File: src/rtl/button_conditioner.sv
// button_conditioner: N-channel push-button / switch conditioner.
// Each channel passes through a 2-FF synchroniser and a polarity stage. A
// debounce FSM then turns the raw pad into a clean level plus one-cycle
// press, release and long-press strobes. Channels are fully independent.
//
// Ports:
//   clk_100m      in   1       system clock
//   rstn          in   1       asynchronous active-low reset
//   raw_in        in   NUM_CH  asynchronous pad inputs
//   level         out  NUM_CH  debounced pressed state (1 = pressed)
//   press_pulse   out  NUM_CH  1-cycle strobe on accepted press
//   release_pulse out  NUM_CH  1-cycle strobe on accepted release
//   long_pulse    out  NUM_CH  1-cycle strobe, once per press, after LONG_CYCLES held
//   long_held     out  NUM_CH  high from long_pulse until release is accepted
module button_conditioner #(
    parameter int unsigned NUM_CH          = 4,
    parameter bit          ACTIVE_LOW      = 1'b0,
    parameter int unsigned DEBOUNCE_CYCLES = 1_000_000,
    parameter int unsigned LONG_CYCLES     = 100_000_000
) (
    input  logic              clk_100m,
    input  logic              rstn,
    input  logic [NUM_CH-1:0] raw_in,
    output logic [NUM_CH-1:0] level,
    output logic [NUM_CH-1:0] press_pulse,
    output logic [NUM_CH-1:0] release_pulse,
    output logic [NUM_CH-1:0] long_pulse,
    output logic [NUM_CH-1:0] long_held
);

    localparam int unsigned DCNT_W = $clog2(DEBOUNCE_CYCLES);
    localparam int unsigned LCNT_W = $clog2(LONG_CYCLES);
    localparam logic [DCNT_W-1:0] DCNT_LAST = DCNT_W'(DEBOUNCE_CYCLES - 1);
    localparam logic [LCNT_W-1:0] LCNT_LAST = LCNT_W'(LONG_CYCLES - 1);

    typedef enum logic [1:0] {
        ST_RELEASED  = 2'd0,
        ST_CHK_PRESS = 2'd1,
        ST_PRESSED   = 2'd2,
        ST_CHK_REL   = 2'd3
    } state_e;

    logic [NUM_CH-1:0] sync1_q, sync1_d;
    logic [NUM_CH-1:0] sync2_q, sync2_d;
    logic [NUM_CH-1:0] s_q, s_d;

    // Synchroniser chain followed by a polarity-normalising stage (1 = pressed).
    always_comb begin
        sync1_d = raw_in;
        sync2_d = sync1_q;
        s_d     = sync2_q ^ {NUM_CH{ACTIVE_LOW}};
    end

    always_ff @(posedge clk_100m or negedge rstn) begin
        if (!rstn) begin
            sync1_q <= '0;
            sync2_q <= '0;
            s_q     <= '0;
        end else begin
            sync1_q <= sync1_d;
            sync2_q <= sync2_d;
            s_q     <= s_d;
        end
    end

    for (genvar ch = 0; ch < NUM_CH; ch++) begin : g_ch
        state_e            state_q, state_d;
        logic [DCNT_W-1:0] dcnt_q, dcnt_d;
        logic [LCNT_W-1:0] lcnt_q, lcnt_d;
        logic [LCNT_W-1:0] lcnt_inc;
        logic              long_hit;
        logic              s;
        logic              level_q, level_d;
        logic              press_q, press_d;
        logic              release_q, release_d;
        logic              long_q, long_d;
        logic              held_q, held_d;

        assign s = s_q[ch];

        // Saturating hold counter; long_hit marks the single step onto the last value.
        assign lcnt_inc = (lcnt_q == LCNT_LAST) ? lcnt_q : lcnt_q + LCNT_W'(1);
        assign long_hit = (lcnt_q != LCNT_LAST) && (lcnt_inc == LCNT_LAST);

        always_ff @(posedge clk_100m or negedge rstn) begin
            if (!rstn) begin
                state_q   <= ST_RELEASED;
                dcnt_q    <= '0;
                lcnt_q    <= '0;
                level_q   <= 1'b0;
                press_q   <= 1'b0;
                release_q <= 1'b0;
                long_q    <= 1'b0;
                held_q    <= 1'b0;
            end else begin
                state_q   <= state_d;
                dcnt_q    <= dcnt_d;
                lcnt_q    <= lcnt_d;
                level_q   <= level_d;
                press_q   <= press_d;
                release_q <= release_d;
                long_q    <= long_d;
                held_q    <= held_d;
            end
        end

        // Debounce FSM; the hold counter keeps running through release glitches.
        always_comb begin
            state_d   = state_q;
            dcnt_d    = dcnt_q;
            lcnt_d    = lcnt_q;
            level_d   = level_q;
            press_d   = 1'b0;
            release_d = 1'b0;
            long_d    = 1'b0;
            held_d    = held_q;

            case (state_q)
                ST_RELEASED: begin
                    if (s) begin
                        state_d = ST_CHK_PRESS;
                        dcnt_d  = '0;
                    end
                end

                ST_CHK_PRESS: begin
                    if (!s) begin
                        state_d = ST_RELEASED;
                    end else if (dcnt_q == DCNT_LAST) begin
                        state_d = ST_PRESSED;
                        level_d = 1'b1;
                        press_d = 1'b1;
                        lcnt_d  = '0;
                    end else begin
                        dcnt_d = dcnt_q + DCNT_W'(1);
                    end
                end

                ST_PRESSED: begin
                    lcnt_d = lcnt_inc;
                    if (long_hit) begin
                        long_d = 1'b1;
                        held_d = 1'b1;
                    end
                    if (!s) begin
                        state_d = ST_CHK_REL;
                        dcnt_d  = '0;
                    end
                end

                ST_CHK_REL: begin
                    if (!s && (dcnt_q == DCNT_LAST)) begin
                        // Release wins over a coincident long strobe.
                        state_d   = ST_RELEASED;
                        level_d   = 1'b0;
                        release_d = 1'b1;
                        held_d    = 1'b0;
                    end else begin
                        lcnt_d = lcnt_inc;
                        if (long_hit) begin
                            long_d = 1'b1;
                            held_d = 1'b1;
                        end
                        if (s) begin
                            state_d = ST_PRESSED;
                        end else begin
                            dcnt_d = dcnt_q + DCNT_W'(1);
                        end
                    end
                end

                default: begin
                    state_d = ST_RELEASED;
                end
            endcase
        end

        assign level[ch]         = level_q;
        assign press_pulse[ch]   = press_q;
        assign release_pulse[ch] = release_q;
        assign long_pulse[ch]    = long_q;
        assign long_held[ch]     = held_q;
    end

endmodule

File: config.mk
export PLATFORM = asap7
export DESIGN_NAME = button_conditioner
export DESIGN_NICKNAME = d
export VERILOG_FILES = /design/src/rtl/button_conditioner.sv
export SDC_FILE = /design/constraint.sdc
export NUM_CORES = 1
export LEC_CHECK = 0
export BUFFER_PORTS_ARGS = -buffer_cell BUFx3_ASAP7_75t_R
export CORE_MARGIN = 1
export CORE_UTILIZATION = 55
export CORNER = BC
export CTS_CLUSTER_SIZE = 12
export DETAILED_ROUTE_END_ITERATION = 7
export PLACE_DENSITY_LB_ADDON = 0.25
export SETUP_SLACK_MARGIN = 2.0
export SYNTH_ARGS = -nofsm -noshare
export SYNTH_HDL_FRONTEND = slang
export SYNTH_SLANG_ARGS = --single-unit
File: constraint.sdc
# times in ps, capacitances in fF
create_clock -name clk_100m -period 290 [get_ports clk_100m]
set_clock_uncertainty 20 [all_clocks]
set_input_delay 14.5 -clock clk_100m [delete_from_list [all_inputs] [get_ports clk_100m]]
set_output_delay 14.5 -clock clk_100m [all_outputs]
set_load 10 [all_outputs]
After elaboration in Yosys (flattened, before gate mapping). Index checks and enable logic that the tools add are counted.

RAM bits: 0. Bits in read-only memories: 0. Bits in registers: 228. Bits in latches: 0. Logic and storage cells: 291. Memories: 0.

Shift operators: 0. Div/mod/pow operators: 0. Add/sub/neg operators: 8. $lt $le $gt $ge: 0. Equal/unequal tests: 68. Multiplexer cells: 136. Reductions and logical operators: 44. Bitwise operators: 0. $mul: 0.

Operators by type and width (count): 20-bit two-way mux (24); 27-bit two-way mux (16); 27-bit one-hot mux with 3 select lines (4); 20-bit one-hot mux with 4 select lines (4); 27-bit == test, second input constant (8); 27-bit by 1-bit adder with 27-bit output, second input constant (4); 27-bit != test, second input constant (4); 20-bit by 1-bit adder with 20-bit output, second input constant (4); 20-bit == test, second input constant (4); 2-bit != test, second input constant (32); 1-bit two-way mux (48); 2-bit two-way mux (24); 4-bit AND reduction (12); 2-bit one-hot mux with 4 select lines (4); 3-bit != test, second input constant (8); 1-bit one-hot mux with 2 select lines (12); 6-bit AND reduction (4); 2-bit == test, second input constant (8); 2-bit nonzero test (8); 3-bit nonzero test (4); 2-bit by 1-bit == test with 1-bit output, second input constant (4); 1-bit logical AND (8); 2-bit zero test (4); 1-bit zero test (4).

Logic depth before layout (Yosys ltp). Gate-level depths: netlist (run 1).

Depth in word-level cells: 7. Mapped depth: 10.

Worst setup path before layout (run 1). Ideal clock, no wire load.

Kind: flip-flop to flip-flop. Start: register g_ch[0].lcnt_q[5]. End: register g_ch[0].held_q. Arrival time: 291.4 ps. Cell stages (with the launch flop): 9. Slack: -36.0 ps. Buffers on the path: 1. Path through: DFFASRHQNx1 > OR3x1 > OR4x1 > BUFx6f > OR5x1 > OR4x2 > XOR2x2 > AND5x2 > OR2x2.

Word-level cells in the longest chain between the ends: 7. Elaborated cells on any way between the ends: 9.

RTL lines: start, declared (line 69) `logic [LCNT_W-1:0] lcnt_q, lcnt_d;`; start signal, assigned (line 98) `lcnt_q <= lcnt_d;`; 27-bit by 1-bit adder with 27-bit output / 27-bit == test (equally long branches) (line 82) `assign lcnt_inc = (lcnt_q == LCNT_LAST) ? lcnt_q : lcnt_q + LCNT_W'(1);`; 27-bit two-way mux (line 82); 27-bit == test (line 83) `assign long_hit = (lcnt_q != LCNT_LAST) && (lcnt_inc == LCNT_LAST);`; 1-bit logical AND * (line 83); 1-bit two-way mux *; 1-bit two-way mux; 1-bit one-hot mux with 2 select lines *; end signal, assigned (line 103) `held_q <= held_d;`; end, declared (line 77) `logic held_q, held_d;`.

Every way passes the cells marked *; elsewhere a longest branch is shown, timed or not. A chain may end at the register's enable or synchronous reset.

Worst setup path in the final report (run 1).
Start: register g_ch[0].lcnt_q[1]. End: register g_ch[0].held_q.

Same word-level chain as after synthesis.

==> metrics.yaml, run 1 <==
outcome:
  status: "complete, no violations"
route:
  vias: 13900
  drt_iter0_markers: 351
  drt-total-wl_um: 3550
  drt_drc_violations_left: 0
  drtPass1Iterations: 4
  ant_nets: 0
  wl_per_cell_um: 1.86
  vias_per_cell: 7.32
placement:
  io_buffers: 25
  dpl_cell_area_um2: 216
  dp_hpwl_um: 2510
  place.gp.congestion: 0.570
  place_ws_ps: 3.61
timing:
  rsz0062_at_grt: "yes"
  setup-violations-final: 0
  hold_ws_ps: 6.46
  fmax_mhz: 3460
  tightest_slew_ps: 128
  finalCritPeriodShare_pct: 99.5
  max_slew_margin_pct: 60.0
  maxSlewViolCount: 0
  post-route-min-period_ps: 289
  hold_violations: 0
  layout_setup_ws_ps: 1.37
worst_setup_path:
  cpPeakStageDelay_ps: 43
  reg2reg_setup_slack_ps: 1
  worstSetupPathType: "register to register"
  path_cells: "OR3x2 > OR4x1 > BUFx6f > OR3x1 > XNOR2x2 > AND5x1 > AND5x2 > OR2x2"
  start_kind: "register"
  cp.required_ps: 330
  crit_path_end_kind: "register"
  cpMaxStageDelayCell: "DFFASRHQNx1"
  worstPathMaxFanout: 6
  crit_arrival_ps: 329
clock_network:
  clk_pin_slew_ps: 12
  cts_buffer_depth: 3
  root_buffer: "BUFx4"
  numCtsBuffers: 27
  cts_tree: "done"
  clk_latency_ps: 77
  cts.sinks: 228
  htree_levels: 1
run:
  maxCapViolations: 0
floorplanning:
  rows: 68
  core_area_um2: 342
  start_util_pct: 56.2
  die_h_um: 20.7
  die_area_um2: 428
  pin_count: 26
  die_x_um: 20.7
global_route:
  grtUsageTotal_pct: 9.91
  grt_pass1_wl_um: 5860
  grt_pass1_vias: 12600
  grt_max_degree: 67
  grt-ovfl-total: 0
power:
  vdd_drop_max_v: 0.00348
  power_density_nw_per_um2: 8560
  p_leak_nw: 125
yosys:
  yosysTopAreaCell: "DFFASRHQNx1"
  synth_top_area_share_pct: 44.9
  ys_ff_latch: 228
  async_flop_share_pct: 100
  syn_inst: 1346
  yosysUniqueCellTypes: 34
  postSynthAreaPerCell_um2: 0.143
  ys.flop_type: "DFFASRHQNx1"
  synth_area_um2: 192
  yosysSeqAreaShare_pct: 44.9
  synth.area.top_cells: "DFFASRHQNx1 (45%), OAI21x1 (5.3%), AO21x1 (4.1%)"
  yosysWarnings: 1
final_layout:
  final_cell_mix: "DFFASRHQNx1 (228), TIEHIx1 (228), BUFx3 (182), INVx1 (147), AO21x1 (89)"
  area_growth_pct: 18.3
  n_antenna_cell: 0
  finish.utilization_pct: 66.5
  drive_gt1_share_pct: 28.6
  final_cell_area_um2: 228
  fin_nets: 1754
worst_hold_path:
  hold_path.class: "input port to async pin"
[power by group]
part / total, mW / switching [mW] / internal, mW
clock network: 1.07 / 0.425 / 0.647
logic: 0.161 / 0.0997 / 0.0609
registers: 0.715 / 0.0137 / 0.701
[worst max-delay path: cells and delay by family (launching register included)]
kind / cells / cell delay (ps)
flip-flops: 1 / 43
buffers and inverters: 1 / 20
AND/OR/NAND/NOR: 6 / 166
XOR/XNOR: 1 / 22
[routing by layer]
| layer | routed length [um] | GRT usage [%] |
|---|---|---|
| M7 | 0 | 0 |
| M3 | 1820 | 20.7 |
| M6 | 0 | 0 |
| M5 | 75 | 1.70 |
| M4 | 323 | 1.80 |
| M2 | 1330 | 24.2 |
[flip-flops by register name, indices dropped and copies added, names as in the netlist]
signal	flops
g_ch.lcnt_q	108
sync1_q	4
g_ch.press_q	4
g_ch.dcnt_q	80
g_ch.level_q	4
s_d	4
g_ch.long_q	4
g_ch.held_q	4
g_ch.release_q	4
s_q	4
g_ch.state_q	8
[logic make-up after synthesis]
logic type	synth area share [%]
buffers and inverters	6.64
AND/OR/NAND/NOR	25.6
flip-flops	44.9
AO/OA/AOI/OAI	17.8
XOR/XNOR	5.00
other	0.0227
[final timing paths]
kind	start	end	depth (start not counted)
min reg2reg	sync1_q[1]	s_d[1]	1
max reg2reg	g_ch[0].lcnt_q[1]	g_ch[0].held_q	8
min in group clk_100m	sync1_q[1]	s_d[1]	1
min	rstn	g_ch[3].dcnt_q[2]	8
max in group asynchronous	rstn	g_ch[1].lcnt_q[21]	9
max	g_ch[0].lcnt_q[1]	g_ch[0].held_q	8
[per-stage QoR]
step / cells / setup TNS, ps / total power [mW]
after floorplan: 1573 / -77.8 / 0.828
after global placement: 1806 / 0 / 0.876
after detailed placement: 1806 / 0 / 0.878
after CTS: 1896 / 0 / 1.96
after global routing: 1904 / -3.73 / 2.01
final: 1904 / 0 / 1.95
[cell type report]
type                    instances  area [um^2]
well taps                     136         3.97
multi-input cells             884         93.2
flip-flops and latches        228         86.4
inverters                     148         6.49
clock inverters                 1       0.0729
clock buffers                  48         7.44
repair buffers                231         20.1
fillers                      1752          114
tie cells                     228         9.97
[what timing repair did]
action	4_1_cts	5_1_grt
endpoints found under the setup margin	1	15
gates resized for setup	0	3
hold endpoints to repair	232	0
pin swaps	0	9
setup buffers	1	8
hold buffers	40	0
[synth_stat cells, drive strengths merged (18+ instances only)]
library cell,number
AND4,29
AND2,45
NAND2,50
AND5,18
OAI21,87
OA21,50
OR5,37
INV,148
AO22,18
XNOR2,34
DFFASRHQN,228
OR2,50
BUF,85
OR4,65
XOR2,26
AO21,90
OR3,81
AND3,69
NOR2,54
No activity file was read; power rests on OpenSTA's default activity.
==> run 2: changes to the inputs <==
- CORE_ASPECT_RATIO: default -> 1.4
==> run 2 against run 1 <==
Sequential power hardly changed. Power is 2.2% higher. Register-to-register slack better by 2 ps. Utilization is 0.49 points lower. Cell count stayed put. Sequential cell count stayed put. Die area is 0.25% higher. Critical path type unchanged. Non-clock buffer count stayed put. Hold slack better by 0.62 ps. First-iteration DRC count is 28% lower. Worst setup slack better by 1.7 ps.
==> metrics.yaml, run 2 (same netlist as run 1, synthesis figures left out) <==
outcome:
  status: "complete, no violations"
placement:
  dp_hpwl_um: 2560
  dp.cells: 1839
  dpl_cell_area_um2: 218
  io_buffers: 25
  place.gp.congestion: 0.565
route:
  vias_per_cell: 7.18
  vias: 13700
  drt-total-wl_um: 3520
  drt_iter0_markers: 251
  drt_drc_violations_left: 0
  drtPass1Iterations: 4
  ant_nets: 0
  wl_per_cell_um: 1.85
global_route:
  grt-ovfl-total: 0
  grtUsageTotal_pct: 9.88
  grt_max_degree: 64
  grt_pass1_wl_um: 5900
  grt_pass1_vias: 13000
clock_network:
  htree_levels: 1
  cts_buffer_depth: 3
  root_buffer: "BUFx8"
  clk_pin_slew_ps: 9
  cts.sinks: 228
  numCtsBuffers: 22
  clk_latency_ps: 70
  cts_tree: "done"
power:
  finalPower_mw: 1.99
  vdd_drop_max_v: 0.00702
  power_density_nw_per_um2: 8730
  p_leak_nw: 126
worst_setup_path:
  worstPathMaxFanout: 5
  worstSetupPathType: "register to register"
  cp.required_ps: 319
  start_kind: "register"
  r2r.worst_path.cells: 7
  crit_arrival_ps: 316
  crit_path_end_kind: "register"
final_layout:
  multi_input_area_um2: 93.2
  drive_gt1_share_pct: 27.6
  regMostFlops: "g_ch.lcnt_q"
  largest_reg_flops: 108
  n_fill_cell: 1826
  n_antenna_cell: 0
  final_cells: 1904
  area_growth_pct: 18.4
  final_cell_area_um2: 228
  final_cell_mix: "DFFASRHQNx1 (228), TIEHIx1 (228), BUFx3 (190), INVx1 (147), AO21x1 (89)"
  fin_nets: 1749
  reg.largest.list: "g_ch.lcnt_q (108), g_ch.dcnt_q (80), g_ch.state_q (8)"
  regArea_um2: 86.4
timing:
  fmax_mhz: 3490
  setup-violations-final: 0
  rsz0062_at_grt: "yes"
  post-route-min-period_ps: 287
  maxSlewViolCount: 0
  max_slew_margin_pct: 30.2
  tightest_slew_ps: 223
  finalCritPeriodShare_pct: 98.9
  hold_violations: 0
floorplanning:
  die_x_um: 17.8
  pin_count: 26
  die_h_um: 24.1
  rows: 81
  die_area_um2: 430
  start_util_pct: 55.8
  core_area_um2: 345
worst_hold_path:
  hold_path.class: "input port to register"
  min_path_cells: 8
run:
  maxCapViolations: 0
run 2: cell types whose count changed in the layout (fill, tap and decap cells not counted), sizes merged:
| cell | delta |
|---|---|
| INV | -1 |
| BUF | -25 |
run 2: cell type report:
cell class	instances	share of cell area (%)
multi-input cells	884	40.9
flip-flops and latches	228	37.9
repair buffers	231	8.81
tie cells	228	4.38
clock buffers	23	3.05
inverters	148	2.85
well taps	162	2.07
run 2: layer usage:
metal	routed length, um	track usage (%)	vias up
M1	-	-	5283
M2	1200	20.7	7741
M3	2020	23.7	597
M4	245	1.40	47
M5	62	1.69	0
M6	0	0	0
M7	0	0	-
run 2: report_power, final:
part	switching (mW)	internal (mW)	leakage (nW)	total (mW)
clock	0.440	0.674	6.98	1.11
combinational	0.0978	0.0595	95.8	0.157
sequential	0.0143	0.704	23.1	0.718
run 2: per-stage QoR:
step / setup slack (ps) / TNS [ps] / util [%] / hold slack (ps)
2_1_floorplan: -26.5 / -77.8 / - / -22.4
4_1_cts: 2.01 / 0 / 65.9 / 4.16
3_3_place_gp: 7.02 / 0 / 63.1 / -5.32
3_5_place_dp: 4.60 / 0 / 63.1 / -5.28
5_1_grt: -2.12 / -2.58 / 66.1 / 5.51
6_report: 3.11 / 0 / 66.1 / 7.08
run 2: worst max-delay path, stage by stage (launching register included):
cell	delay, ps
DFFASRHQNx1	43
OR4x1	32
OR2x2	21
OR5x1	28
OR5x1	42
OR5x1	41
XOR2x2	27
AND2x2	14
run 2: path summary, 6_finish.rpt:
kind	from	end	slack [ps]
min in group asynchronous	rstn	g_ch[1].dcnt_q[10]	10
max in group asynchronous	rstn	g_ch[2].dcnt_q[9]	131
worst max-delay path	g_ch[0].dcnt_q[3]	g_ch[0].dcnt_q[16]	3
worst min register to register	sync1_q[2]	s_d[2]	9
worst max register to register	g_ch[0].dcnt_q[3]	g_ch[0].dcnt_q[16]	3
worst min-delay path	raw_in[3]	sync1_q[3]	7
run 2: what timing repair did:
action                     CTS  global route
setup buffers                1             7
hold buffers                34             0
hold endpoints to repair   193             0
pin swaps                    2            17
gates resized for setup      1             3
setup endpoints to repair    3            20
gates cloned                 0             0
==> run 3: changes to the inputs <==
- CELL_PAD_IN_SITES_DETAIL_PLACEMENT: default -> 0
- CELL_PAD_IN_SITES_GLOBAL_PLACEMENT: default -> 1
- CORE_UTILIZATION: 55 -> 47
==> run 3 against run 2 <==
Design area increased by 0.54%. Routed wire length increased by 6.3%. Critical path type unchanged. Combinational power increased by 3%. Global-route usage decreased by 0.74 points. Utilization decreased by 9.6 points. Register-to-register slack about the same. Sequential cell count unchanged. Hold slack got worse by 1.4 ps.
==> metrics.yaml, run 3 (same netlist as run 1, synthesis figures left out) <==
outcome:
  status: "complete, no violations"
worst_setup_path:
  crit_arrival_ps: 316
  worstSetupPathType: "register to register"
  cpMostUsedCell: "OR4x2"
  worstPathMaxFanout: 5
  start_kind: "register"
  path_cells: "OR4x2 > OR4x1 > OR5x1 > OR4x2 > XOR2x2 > AND5x2 > OR2x2"
  cp.required_ps: 320
  critPathTopFamily: "simple AND/OR/NAND/NOR gates"
  cpMaxStageDelayCell: "DFFASRHQNx1"
  crit_path_end_kind: "register"
  cpPeakStageDelay_ps: 42
  critical_path_buf_inv_count: 0
  reg2reg_setup_slack_ps: 4
floorplanning:
  rows: 88
  pin_count: 26
  die_area_um2: 495
  die_x_um: 19.1
  die_h_um: 25.9
  start_util_pct: 47.4
  core_area_um2: 405
power:
  p_leak_nw: 127
  power_density_nw_per_um2: 8730
  vdd_drop_max_v: 0.00604
global_route:
  grt-ovfl-total: 0
  grtUsageTotal_pct: 9.13
  grt_max_degree: 72
  grt_pass1_wl_um: 6120
  grt_pass1_vias: 12800
final_layout:
  final_cell_mix: "DFFASRHQNx1 (228), TIEHIx1 (228), BUFx3 (198), INVx1 (147), AO21x1 (89)"
  n_fill_cell: 2226
  n_antenna_cell: 0
  area_growth_pct: 19.1
  drive_gt1_share_pct: 27.9
  regMostFlops: "g_ch.lcnt_q"
  largest_reg_flops: 108
  fin_nets: 1756
  reg.largest.list: "g_ch.lcnt_q (108), g_ch.dcnt_q (80), g_ch.state_q (8)"
  final_cells: 1925
  finish.utilization_pct: 56.5
clock_network:
  root_buffer: "BUFx8"
  clk_latency_ps: 69
  htree_levels: 1
  clk_pin_slew_ps: 10
  numCtsBuffers: 22
  cts_buffer_depth: 3
  cts_tree: "done"
  cts.sinks: 228
timing:
  maxSlewViolCount: 0
  rsz0062_at_grt: "yes"
  setup-violations-final: 0
  fmax_mhz: 3500
  post-route-min-period_ps: 286
  finalCritPeriodShare_pct: 98.5
  hold_ws_ps: 5.72
  timing.setup.tns_ps: 0
  hold_violations: 0
  max_slew_margin_pct: 12.5
  tightest_slew_ps: 280
route:
  wl_per_cell_um: 1.94
  drt_iter0_markers: 330
  vias: 13700
  vias_per_cell: 7.13
  drt_drc_violations_left: 0
  drtPass1Iterations: 4
  wl_m2_um: 1360
  dr_wl_m3_um: 2110
  drt-total-wl_um: 3740
  ant_nets: 0
  wl_m4_um: 208
placement:
  dp.cells: 1860
  place.gp.congestion: 0.562
  dp_hpwl_um: 2700
  io_buffers: 25
worst_hold_path:
  hold_path.class: "input port to async pin"
run:
  maxCapViolations: 0
-- run 3: path summary, 6_finish.rpt --
kind                                   start            endpoint  depth (start not counted)
max                        g_ch[0].lcnt_q[4]      g_ch[0].held_q                          7
min                                     rstn      g_ch[3].held_q                          6
max reg2reg                g_ch[0].lcnt_q[4]      g_ch[0].held_q                          7
min reg2reg                           s_d[0]              s_q[0]                          1
max in group asynchronous               rstn  g_ch[2].state_q[0]                          5
min in group clk_100m              raw_in[2]          sync1_q[2]                          8
-- run 3: per-stage QoR --
| stage | power (mW) | instance area (um^2) | setup WS (ps) |
|---|---|---|---|
| 5_1_grt | 2.07 | 229 | 0.494 |
| 2_1_floorplan | 0.828 | 202 | -26.5 |
| 3_3_place_gp | 0.878 | 219 | 7.73 |
| 4_1_cts | 2.01 | 228 | 2.19 |
| 6_report | 2.00 | 229 | 4.49 |
| 3_5_place_dp | 0.879 | 219 | 5.52 |
-- run 3: report_power, final --
group          switching (mW)  internal (mW)  total [mW]  leakage [nW]
registers              0.0133          0.704       0.717          23.1
clock network           0.447          0.674        1.12          6.98
logic                  0.0991         0.0619       0.161          96.9
total                   0.559           1.44        2.00           127
-- run 3: repair_timing --
action	4_1_cts	5_1_grt
endpoints found under the setup margin	1	6
endpoints found under the hold margin	149	0
hold buffers	33	0
resized for setup	1	3
pin swaps	3	12
setup buffers	2	7
-- run 3: cell type report --
cell class / instances / area, um^2 / share of cell area, %
clock buffer: 23 / 6.94 / 3.03
inverter: 148 / 6.49 / 2.83
multi-input combinational: 884 / 93.3 / 40.8
sequential: 228 / 86.4 / 37.7
tap: 176 / 5.13 / 2.24
tie: 228 / 9.97 / 4.35
timing repair buffer: 238 / 20.7 / 9.05
-- run 3: routing by layer --
metal | track usage (%) | vias up | share of wire (%)
M7 | 0 | - | 0
M6 | 0 | 0 | 0
M5 | 1.51 | 0 | 1.6
M4 | 1.20 | 45 | 5.6
M3 | 21.3 | 495 | 56
M2 | 19.9 | 7880 | 36
M1 | - | 5297 | -
-- run 3: tightest hold or removal path, cell delays in order --
cell,delay (ps)
BUFx2,10
BUFx2,12
BUFx2,12
BUFx5,14
BUFx2,21
BUFx6f,27
